$ cat config.mk
export PLATFORM = ihp-sg13g2
export DESIGN_NAME = mmio_hex_monitor
export DESIGN_NICKNAME = d
export VERILOG_FILES = /design/src/rtl/mmio_hex_monitor.sv
export SDC_FILE = /design/constraint.sdc
export NUM_CORES = 1
export LEC_CHECK = 0
export BUFFER_PORTS_ARGS = -buffer_cell sg13g2_buf_4
export CAP_MARGIN = 10
export CORE_MARGIN = 25
export CORE_UTILIZATION = 32
export CTS_BUF_LIST = sg13g2_buf_16
export CTS_CLUSTER_SIZE = 8
export DETAILED_ROUTE_END_ITERATION = 10
export HOLD_SLACK_MARGIN = 0.08
export PLACE_DENSITY = 0.48
export SKIP_LAST_GASP = 1
export SLEW_MARGIN = 20
export SYNTH_ARGS = -nofsm -noshare
export SYNTH_HDL_FRONTEND = slang
export SYNTH_SLANG_ARGS = --single-unit
export TNS_END_PERCENT = 30
$ cat constraint.sdc
create_clock -name clock -period 2.1 [get_ports clock]
set_clock_uncertainty 0.1 [all_clocks]
set_input_delay 0.42 -clock clock [delete_from_list [all_inputs] [get_ports clock]]
set_output_delay 0.42 -clock clock [all_outputs]
set_load 0.05 [all_outputs]
$ cat src/rtl/mmio_hex_monitor.sv
// Captures each change of a 24-bit memory-mapped word into a small FIFO and shows
// queued values one at a time on six active-low seven-segment digits.
module mmio_hex_monitor #(
   parameter int HOLD_CYCLES = 25_000_000,
   parameter int DEPTH       = 4
) (
   input  logic                     clock,
   input  logic                     reset_n,
   input  logic [23:0]              watch_in,
   output logic [6:0]               hex0,
   output logic [6:0]               hex1,
   output logic [6:0]               hex2,
   output logic [6:0]               hex3,
   output logic [6:0]               hex4,
   output logic [6:0]               hex5,
   output logic [$clog2(DEPTH):0]   fill,
   output logic                     busy,
   output logic                     overflow
);

   localparam int AW = $clog2(DEPTH);
   localparam int TW = $clog2(HOLD_CYCLES) + 1;

   localparam logic [AW:0]   FILL_FULL  = (AW+1)'(DEPTH);
   localparam logic [AW:0]   FILL_ONE   = (AW+1)'(1);
   localparam logic [AW:0]   FILL_ZERO  = '0;
   localparam logic [AW-1:0] PTR_ONE    = AW'(1);
   localparam logic [TW-1:0] TIMER_LOAD = TW'(HOLD_CYCLES - 1);
   localparam logic [TW-1:0] TIMER_ONE  = TW'(1);
   localparam logic [TW-1:0] TIMER_ZERO = '0;

   typedef enum logic {
      S_IDLE = 1'b0,
      S_SHOW = 1'b1
   } state_t;

   state_t          r_state;
   state_t          w_next_state;

   logic [23:0]     r_prev;
   logic [23:0]     r_mem [DEPTH];
   logic [AW-1:0]   r_wr_ptr;
   logic [AW-1:0]   r_rd_ptr;
   logic [AW:0]     r_fill;
   logic [TW-1:0]   r_timer;
   logic [23:0]     r_disp;
   logic            r_blank;
   logic            r_overflow;

   logic            w_change;
   logic            w_full;
   logic            w_pop;
   logic            w_push;
   logic            w_drop;

   function automatic logic [6:0] seg7(input logic [3:0] nib);
      logic [6:0] seg;
      case (nib)
         4'h0:    seg = 7'b1000000;
         4'h1:    seg = 7'b1111001;
         4'h2:    seg = 7'b0100100;
         4'h3:    seg = 7'b0110000;
         4'h4:    seg = 7'b0011001;
         4'h5:    seg = 7'b0010010;
         4'h6:    seg = 7'b0000010;
         4'h7:    seg = 7'b1111000;
         4'h8:    seg = 7'b0000000;
         4'h9:    seg = 7'b0010000;
         4'hA:    seg = 7'b0001000;
         4'hB:    seg = 7'b0000011;
         4'hC:    seg = 7'b1000110;
         4'hD:    seg = 7'b0100001;
         4'hE:    seg = 7'b0000110;
         default: seg = 7'b0001110;
      endcase
      return seg;
   endfunction

   // A pop only happens from IDLE, so a full FIFO can accept a change in the pop cycle.
   always_comb begin
      w_change = (watch_in != r_prev);
      w_full   = (r_fill == FILL_FULL);
      w_pop    = (r_state == S_IDLE) && (r_fill != FILL_ZERO);
      w_push   = w_change && (!w_full || w_pop);
      w_drop   = w_change && w_full && !w_pop;
   end

   always_comb begin
      w_next_state = r_state;
      case (r_state)
         S_IDLE: begin
            if (w_pop) begin
               w_next_state = S_SHOW;
            end
         end
         S_SHOW: begin
            if (r_timer == TIMER_ZERO) begin
               w_next_state = S_IDLE;
            end
         end
         default: w_next_state = S_IDLE;
      endcase
   end

   always_ff @(posedge clock) begin
      if (!reset_n) begin
         r_state <= S_IDLE;
      end else begin
         r_state <= w_next_state;
      end
   end

   always_ff @(posedge clock) begin
      if (!reset_n) begin
         r_prev <= '0;
      end else begin
         r_prev <= watch_in;
      end
   end

   // Storage is not reset; the cleared pointers and fill make old entries unreachable.
   always_ff @(posedge clock) begin
      if (reset_n && w_push) begin
         r_mem[r_wr_ptr] <= watch_in;
      end
   end

   always_ff @(posedge clock) begin
      if (!reset_n) begin
         r_wr_ptr <= '0;
         r_rd_ptr <= '0;
         r_fill   <= '0;
      end else begin
         if (w_push) begin
            r_wr_ptr <= r_wr_ptr + PTR_ONE;
         end
         if (w_pop) begin
            r_rd_ptr <= r_rd_ptr + PTR_ONE;
         end
         case ({w_push, w_pop})
            2'b10:   r_fill <= r_fill + FILL_ONE;
            2'b01:   r_fill <= r_fill - FILL_ONE;
            default: r_fill <= r_fill;
         endcase
      end
   end

   always_ff @(posedge clock) begin
      if (!reset_n) begin
         r_timer <= '0;
         r_disp  <= '0;
         r_blank <= 1'b1;
      end else if (w_pop) begin
         r_timer <= TIMER_LOAD;
         r_disp  <= r_mem[r_rd_ptr];
         r_blank <= 1'b0;
      end else if ((r_state == S_SHOW) && (r_timer != TIMER_ZERO)) begin
         r_timer <= r_timer - TIMER_ONE;
      end
   end

   always_ff @(posedge clock) begin
      if (!reset_n) begin
         r_overflow <= 1'b0;
      end else if (w_drop) begin
         r_overflow <= 1'b1;
      end
   end

   assign hex0     = r_blank ? 7'b1111111 : seg7(r_disp[3:0]);
   assign hex1     = r_blank ? 7'b1111111 : seg7(r_disp[7:4]);
   assign hex2     = r_blank ? 7'b1111111 : seg7(r_disp[11:8]);
   assign hex3     = r_blank ? 7'b1111111 : seg7(r_disp[15:12]);
   assign hex4     = r_blank ? 7'b1111111 : seg7(r_disp[19:16]);
   assign hex5     = r_blank ? 7'b1111111 : seg7(r_disp[23:20]);
   assign fill     = r_fill;
   assign busy     = (r_state == S_SHOW);
   assign overflow = r_overflow;

endmodule

==> results.toml, run 1 <==
[placement]
portBuffers = 72
hpwl_um = 24200
gp_congestion = 0.496
dp_slack_ps = 36.3

[synth]
synth_compound_area_frac = 0.0796
synthFlopType = "dfrbpq_1"
synth_common_cells = "180 x dfrbpq_1, 101 x mux2_1, 81 x a21oi_1"
synth.most_common_cell = "dfrbpq_1"
synth_comb_area_leader = "multiplexers"
synth_seq_cells = 180
syn_area_per_cell_um2 = 19.6
ys_seq_area_frac = 0.498
ys_types = 37
yosys.area.top_type = "dfrbpq_1"
synth_area_um2 = 17700
synth_mux_area_frac = 0.164
synth-xor-area-share = 0.0393
yosysWarnings = 1
yosysTopAreaCellShare = 0.498
synthSimpleGateAreaFrac = 0.130
syn_inst = 905
synth.area.top_cells = "dfrbpq_1 50%, mux2_1 10%, mux4_1 5.2%"

[clock_network]
cts_num_sinks = 180
postCtsSetupBuffers = 0
cts_buffer_depth = 3
h-tree-depth = 5
root_buffer = "buf_16"
postCtsResizedCells = 0
ctsHoldBuffers = 0
clock_latency_ps = 290
cts_tree = "done"
numCtsBuffers = 49
clk_pin_slew_ps = 20

[outcome]
violations = "max-fanout violations"
outcome = "finished with violations"

[pwr]
total_power_mw = 15.1
pwr_density_cell_nw_per_um2 = 692
ir_worst_vdd_v = 0.00553
total_leakage_power_nw = 2170

[global_routing]
grt_max_degree = 17
grt_pass1_wl_um = 48800
grt_pass1_vias = 7111
antenna_found_initial = 0
grt_usage = 0.0522
grt-ovfl-total = 0

[timing]
finalSetupViolCount = 0
fin_setup_tns_ps = 0
rsz0062_at_grt = "no"
layout_setup_ws_ps = 287
fin_crit_sh = 0.863
hold_viol = 0
slew_violations = 0
tightest_slew_ps = 467
max_slew_margin = 0.814
drv_fanout = 1
fmax_mhz = 552
fin_crit_ps = 1810
timing.hold.ws_ps = 190

[die]
core_um2 = 54100
die_w_um = 285
io_pins = 73
die_height_um = 285
die_area_um2 = 81400
initial_core_util = 0.327
rows = 61
taps = 0

[routing]
post-route-drc-count = 0
viasPerCell = 5.44
wl_metal3_um = 15300
dr_wl_metal4_um = 144
drtAntennaViolNets = 0
routed_wirelength_um = 31800
wl_metal2_um = 16400
dr_total_vias = 6553
first_iter_violations = 285
wl_per_cell_um = 26.4
drt-pass1-iter-count = 4

[setup_path]
cp-start-kind = "flip-flop"
critPathArrivalTime_ps = 1290
worstPathRequired_ps = 1580
crit_fanout = 8
crit_path_end_kind = "output pin"
worstSetupPathType = "reg -> out"

[hold_path]
hold_class = "reg -> reg"

[final_layout]
finish.net_count = 1220
fill_cells = 3263
n_antenna_cell = 0
drive_gt1_frac = 0.130
area_growth_pct = 23.3

[run]
cap_violations = 0
## logic make-up after synthesis
logic type / after synthesis
AO/OA/AOI/OAI: 143
AND/OR/NAND/NOR: 262
other: 1
buffers and inverters: 138
XOR/XNOR: 48
flip-flops: 180
multiplexers: 133
## power breakdown
| part | internal (mW) | switching [mW] |
|---|---|---|
| clock | 3.40 | 1.31 |
| sequential | 5.85 | 0.480 |
| combinational | 1.88 | 2.20 |
| total | 11.1 | 3.99 |
## critical path: stages, from the launching register on
cell,delay [ps]
dfrbpq_1,250
buf_1,180
nand2b_1,150
a21oi_1,100
a21oi_1,70
o21ai_1,70
buf_4,170
## cell usage in the layout (no fill, tap or decap)
| cell | netlist | final |
|---|---|---|
| a21o_1 | 3 | 3 |
| a21oi_1 | 81 | 81 |
| a21oi_2 | 1 | 1 |
| a221oi_1 | 18 | 18 |
| and2_1 | 30 | 30 |
| and3_1 | 4 | 4 |
| and4_2 | 1 | 1 |
| buf_1 | 62 | 70 |
| buf_16 | 4 | 49 |
| buf_2 | 5 | 4 |
| buf_4 | 5 | 77 |
| buf_8 | 27 | 11 |
| dfrbpq_1 | 180 | 180 |
| inv_1 | 34 | 46 |
| inv_2 | 1 | 1 |
| mux2_1 | 101 | 101 |
| mux2_2 | 8 | 8 |
| mux4_1 | 24 | 24 |
| nand2_1 | 72 | 72 |
| nand2_2 | 1 | 1 |
| nand2b_1 | 20 | 20 |
| nand3_1 | 17 | 17 |
| nand3b_1 | 1 | 1 |
| nand4_1 | 13 | 13 |
| nor2_1 | 44 | 44 |
| nor2b_1 | 20 | 20 |
| nor3_1 | 11 | 11 |
| nor3_2 | 1 | 1 |
| nor4_1 | 5 | 5 |
| nor4_2 | 2 | 2 |
| o21ai_1 | 40 | 40 |
| or2_1 | 9 | 9 |
| or3_1 | 8 | 8 |
| or4_1 | 3 | 3 |
| tiehi | 1 | 180 |
| xnor2_1 | 34 | 34 |
| xor2_1 | 14 | 14 |
## path summary, 6_finish.rpt
path / startpoint / end / slack [ps] / depth (start not counted)
worst max-delay path: r_disp[2] / hex0[3] / 290 / 6
worst min register to register: overflow / overflow / 190 / 2
worst max register to register: r_prev[2] / r_mem[1][4] / 400 / 8
worst min-delay path: overflow / overflow / 190 / 2
## layer usage
metal,vias up,global-route usage,share of wire
Metal1,3671,-,-
Metal3,26,0.0912,0.48
Metal2,2856,0.120,0.51
Metal4,0,0,0.0045
Metal5,-,0,0
## through the flow
stage / cell area (um2) / util / std cells
after floorplan: 19000 / - / 1084
after detailed placement: 19600 / 0.361 / 1143
after CTS: 21800 / 0.404 / 1204
final: 21800 / 0.404 / 1204
after global routing: 21800 / 0.404 / 1204
after global placement: 19600 / 0.361 / 1143
## flip-flops by register name, summed over array words and instances, names as in the netlist
signal,cells
r_mem,96
r_timer,26
r_prev,24
fill,3
r_wr_ptr,2
overflow,1
r_rd_ptr,2
busy,1
r_blank,1
r_disp,24
## final cells by class
class                           instances  area [um2]  share of cell area
Clock inverter                         12        65.3             0.00299
Clock buffer                           49        2220               0.102
Sequential cell                       180        8820               0.404
Timing Repair Buffer                  162        1920              0.0880
Tie cell                              180        1310              0.0598
Multi-Input combinational cell        586        7320               0.335
Inverter                               35         192             0.00880
Note: power is estimated with default switching activity, not from simulation.
==> run 2: changes to the inputs <==
--- a/config.mk
+++ b/config.mk
@@ -8,12 +8,12 @@
 export BUFFER_PORTS_ARGS = -buffer_cell sg13g2_buf_4
 export CAP_MARGIN = 10
 export CORE_MARGIN = 25
-export CORE_UTILIZATION = 32
+export CORE_UTILIZATION = 45
 export CTS_BUF_LIST = sg13g2_buf_16
 export CTS_CLUSTER_SIZE = 8
 export DETAILED_ROUTE_END_ITERATION = 10
 export HOLD_SLACK_MARGIN = 0.08
-export PLACE_DENSITY = 0.48
+export PLACE_DENSITY = 0.63
 export SKIP_LAST_GASP = 1
 export SLEW_MARGIN = 20
 export SYNTH_ARGS = -nofsm -noshare
==> run 2 against run 1 <==
Effect of this change: the run still ends with max-fanout violations unresolved; clock power about the same; utilization increased by 16 points; critical path depth did not move; sequential power about the same; first-iteration DRC count down 2.1%; final area down 0.42%; global-route usage increased by 1.4 points; sequential share of layout area increased by 0.17 points; die area decreased by 24%; worst hold slack got worse by 1.2 ps; maximum frequency shrank 1.1%; register-to-register slack worse by 30 ps; critical path type unchanged; critical endpoint is now hex1[0].
==> results.toml, run 2 (synthesis gave the netlist of run 1 again) <==
[outcome]
outcome = "finished with violations"
violations = "max-fanout violations"

[placement]
portBuffers = 72
dpl_cell_area_um2 = 19500
dp_slack_ps = 41.5
dp.cells = 1144
gp_congestion = 0.504
hpwl_um = 22800

[timing]
layout_setup_ws_ps = 267
fin_crit_sh = 0.873
max_slew_margin = 0.758
timing.hold.ws_ps = 188
fmax_mhz = 545
fin_setup_tns_ps = 0
fin_crit_ps = 1830
finalSetupViolCount = 0
tightest_slew_ps = 608
rsz0062_at_grt = "no"
hold_viol = 0
slew_violations = 0
drv_fanout = 1

[clock_network]
postCtsResizedCells = 0
cts_tree = "done"
root_buffer = "buf_16"
clock_latency_ps = 290
clk_pin_slew_ps = 20
numCtsBuffers = 49
ctsHoldBuffers = 0
cts_num_sinks = 180
cts_buffer_depth = 3
h-tree-depth = 5
postCtsSetupBuffers = 0

[die]
die_w_um = 248
io_pins = 73
initial_core_util = 0.456
rows = 52
die_height_um = 248
taps = 0
core_um2 = 38900
die_area_um2 = 61700

[final_layout]
largestRegisters = "r_mem (96), r_timer (26)"
finalInstanceArea_um2 = 21800
area_growth_pct = 22.7
n_antenna_cell = 0
finish.net_count = 1221
drive_gt1_frac = 0.124
fin_cells = 1205
fin_util = 0.560
final_cell_mix = "180 x dfrbpq_1, 180 x tiehi, 101 x mux2_1, 81 x a21oi_1, 77 x buf_1"
largest_reg_flops = 96
largest_register = "r_mem"

[pwr]
total_power_mw = 15.1
total_leakage_power_nw = 1230
pwr_density_cell_nw_per_um2 = 692
ir_worst_vdd_v = 0.0192

[routing]
wl_per_cell_um = 25.0
first_iter_violations = 279
routed_wirelength_um = 30100
drt-pass1-iter-count = 4
post-route-drc-count = 0
dr_total_vias = 6651
viasPerCell = 5.52
drtAntennaViolNets = 0

[setup_path]
timing.critical_path.mode_cell = "buf_1"
cpLargestDelayFamily = "buffers and inverters"
crit_fanout = 7
worstSetupPathType = "reg -> out"
path_cells = "buf_1 > buf_1 > nor2_1 > a221oi_1 > inv_1 > buf_4"
worstPathRequired_ps = 1580
slowest_stage = "dfrbpq_1"
critPathArrivalTime_ps = 1310
slowest_delay_ps = 240
critPathBufInv = 4
crit_path_end_kind = "output pin"
cp-start-kind = "flip-flop"

[global_routing]
grt_pass1_vias = 7135
grt-ovfl-total = 0
grt_usage = 0.0661
antenna_found_initial = 0
grt_pass1_wl_um = 47500
grt_max_degree = 17

[hold_path]
hold_class = "reg -> reg"

[run]
cap_violations = 0
## run 2: area by class of cell
cell class                 count  area, um2
multi-input combinational    586       7320
sequential                   180       8820
timing repair buffer         163       1830
clock inverter                12       65.3
inverter                      35        192
fill                        2058      17100
clock buffer                  49       2220
tie                          180       1310
## run 2: per-layer routing
metal,part of all wire,wire length (um),track usage,vias to the layer above
Metal5,0,0,0,-
Metal4,0.013,387,0,0
Metal3,0.46,13700,0.108,71
Metal2,0.53,16000,0.162,2904
Metal1,-,-,-,3676
## run 2: tightest hold or removal path, stage by stage, from the launching register on
cell and delay, ps:
dfrbpq_1 170, inv_1 40, nor3_1 40
## run 2: power breakdown
| group | internal (mW) | switching (mW) | total, mW |
|---|---|---|---|
| registers | 5.85 | 0.467 | 6.32 |
| logic | 1.86 | 2.20 | 4.06 |
| clock network | 3.39 | 1.28 | 4.67 |
| total | 11.1 | 3.95 | 15.1 |
## run 2: final timing paths
kind / startpoint / to / cells past startpoint / slack [ps]
worst min register to register: r_timer[25] / r_timer[25] / 2 / 190
worst max-delay path: r_disp[4] / hex1[0] / 6 / 270
worst min-delay path: r_timer[25] / r_timer[25] / 2 / 190
worst max register to register: fill[0] / r_mem[1][3] / 7 / 370
==> run 3: changes to the inputs <==
--- a/config.mk
+++ b/config.mk
@@ -14,6 +14,7 @@
 export DETAILED_ROUTE_END_ITERATION = 10
 export HOLD_SLACK_MARGIN = 0.08
 export PLACE_DENSITY = 0.63
+export RECOVER_POWER = 25
 export SKIP_LAST_GASP = 1
 export SLEW_MARGIN = 20
 export SYNTH_ARGS = -nofsm -noshare
==> run 3 against run 2 <==
Effect of this change: wire length barely moved; final cell count unchanged; via count grew 0.30%; critical endpoint is now r_mem[1][3]; sequential share of layout area is 0.14 points higher; the flow still finishes with violations (max-fanout violations); worst hold slack improved by 2.2 ps; highest routed layer unchanged; utilization decreased by 0.19 points.
==> results.toml, run 3 (synthesis gave the netlist of run 1 again) <==
[outcome]
outcome = "finished with violations"
violations = "max-fanout violations"

[global_routing]
grt_max_degree = 17
grt-ovfl-total = 0
grt_usage = 0.0661
antenna_found_initial = 0
grt_pass1_vias = 7135
grt_pass1_wl_um = 47500

[die]
die_area_um2 = 61700
initial_core_util = 0.456
core_um2 = 38900
io_pins = 73
taps = 0
rows = 52
die_height_um = 248
die_w_um = 248

[routing]
dr_total_vias = 6671
wl_per_cell_um = 25.0
wl_metal3_um = 13700
wl_metal2_um = 16100
drtAntennaViolNets = 0
dr_wl_metal4_um = 274
post-route-drc-count = 0
routed_wirelength_um = 30100
drt-pass1-iter-count = 4
first_iter_violations = 292
viasPerCell = 5.54

[final_layout]
fill_cells = 2064
final_cell_mix = "180 x dfrbpq_1, 180 x tiehi, 101 x mux2_1, 83 x buf_1, 82 x a21oi_1"
largest_reg_flops = 96
drive_gt1_frac = 0.116
n_antenna_cell = 0
finish.net_count = 1221
largestRegisters = "r_mem (96), r_timer (26)"
largest_register = "r_mem"
area_growth_pct = 22.3

[setup_path]
critPathArrivalTime_ps = 1990
cp-start-kind = "input port"
crit_path_end_kind = "flip-flop"
worstSetupPathType = "in -> reg"
worstPathRequired_ps = 2170
crit_fanout = 6

[pwr]
ir_worst_vdd_v = 0.0192
total_leakage_power_nw = 1230
pwr_density_cell_nw_per_um2 = 693
total_power_mw = 15.0

[timing]
drv_fanout = 1
fmax_mhz = 521
rsz0062_at_grt = "no"
fin_crit_sh = 0.914
slew_violations = 0
hold_viol = 0
max_slew_margin = 0.755
fin_setup_tns_ps = 0
tightest_slew_ps = 615
finalSetupViolCount = 0
fin_crit_ps = 1920

[clock_network]
postCtsResizedCells = 0
ctsHoldBuffers = 0
numCtsBuffers = 49
cts_num_sinks = 180
postCtsSetupBuffers = 0
clock_latency_ps = 290
clk_pin_slew_ps = 20
h-tree-depth = 5
root_buffer = "buf_16"
cts_buffer_depth = 3
cts_tree = "done"

[placement]
portBuffers = 72
hpwl_um = 22800
gp_congestion = 0.504

[run]
cap_violations = 0

[hold_path]
hold_class = "reg -> reg"
[run 3: cell count changes in the layout (fill, tap and decap cells not counted)]
cell,delta
buf_1,+6
a21oi_2,-1
nor4_1,+2
a21oi_1,+1
inv_2,-1
buf_4,-6
nor4_2,-2
inv_1,+1
[run 3: worst paths after layout]
| kind | from | end | slack (ps) | depth (start not counted) |
|---|---|---|---|---|
| max | watch_in[13] | r_mem[1][3] | 180 | 8 |
| min | r_timer[25] | r_timer[25] | 190 | 2 |
| max reg2reg | r_prev[13] | r_mem[1][3] | 230 | 7 |
| min reg2reg | r_timer[25] | r_timer[25] | 190 | 2 |
[run 3: area by class of cell]
type                       count  area (um2)  share of cell area
timing repair buffer         163        1790              0.0824
clock inverter                12        65.3             0.00301
multi-input combinational    586        7290               0.336
tie                          180        1310              0.0603
sequential                   180        8820               0.407
inverter                      35         191             0.00879
clock buffer                  49        2220               0.103
[run 3: per-layer routing]
metal / part of all wire / vias up / track usage
Metal3: 0.46 / 82 / 0.108
Metal5: 0 / - / 0
Metal4: 0.0091 / 0 / 0
Metal1: - / 3679 / -
Metal2: 0.54 / 2910 / 0.162
[run 3: critical path, stage by stage]
cell and delay (ps):
buf_4 80, xnor2_1 130, nand4_1 190, nor4_1 380, a21oi_1 190, nand4_1 260, buf_2 170, mux2_1 170
[run 3: power by group]
part | switching, mW | internal [mW]
sequential | 0.466 | 5.85
combinational | 2.19 | 1.84
clock | 1.28 | 3.39
total | 3.94 | 11.1
[run 3: stage by stage]
stage	instance area [um2]	std cells	setup WS (ps)	utilization	hold WS, ps
after floorplan	19000	1084	376	-	166
after global placement	19500	1144	85.9	0.501	180
after detailed placement	19500	1144	41.5	0.501	184
after CTS	21800	1205	186	0.560	167
after global routing	21700	1205	89.2	0.558	171
final	21700	1205	181	0.558	191
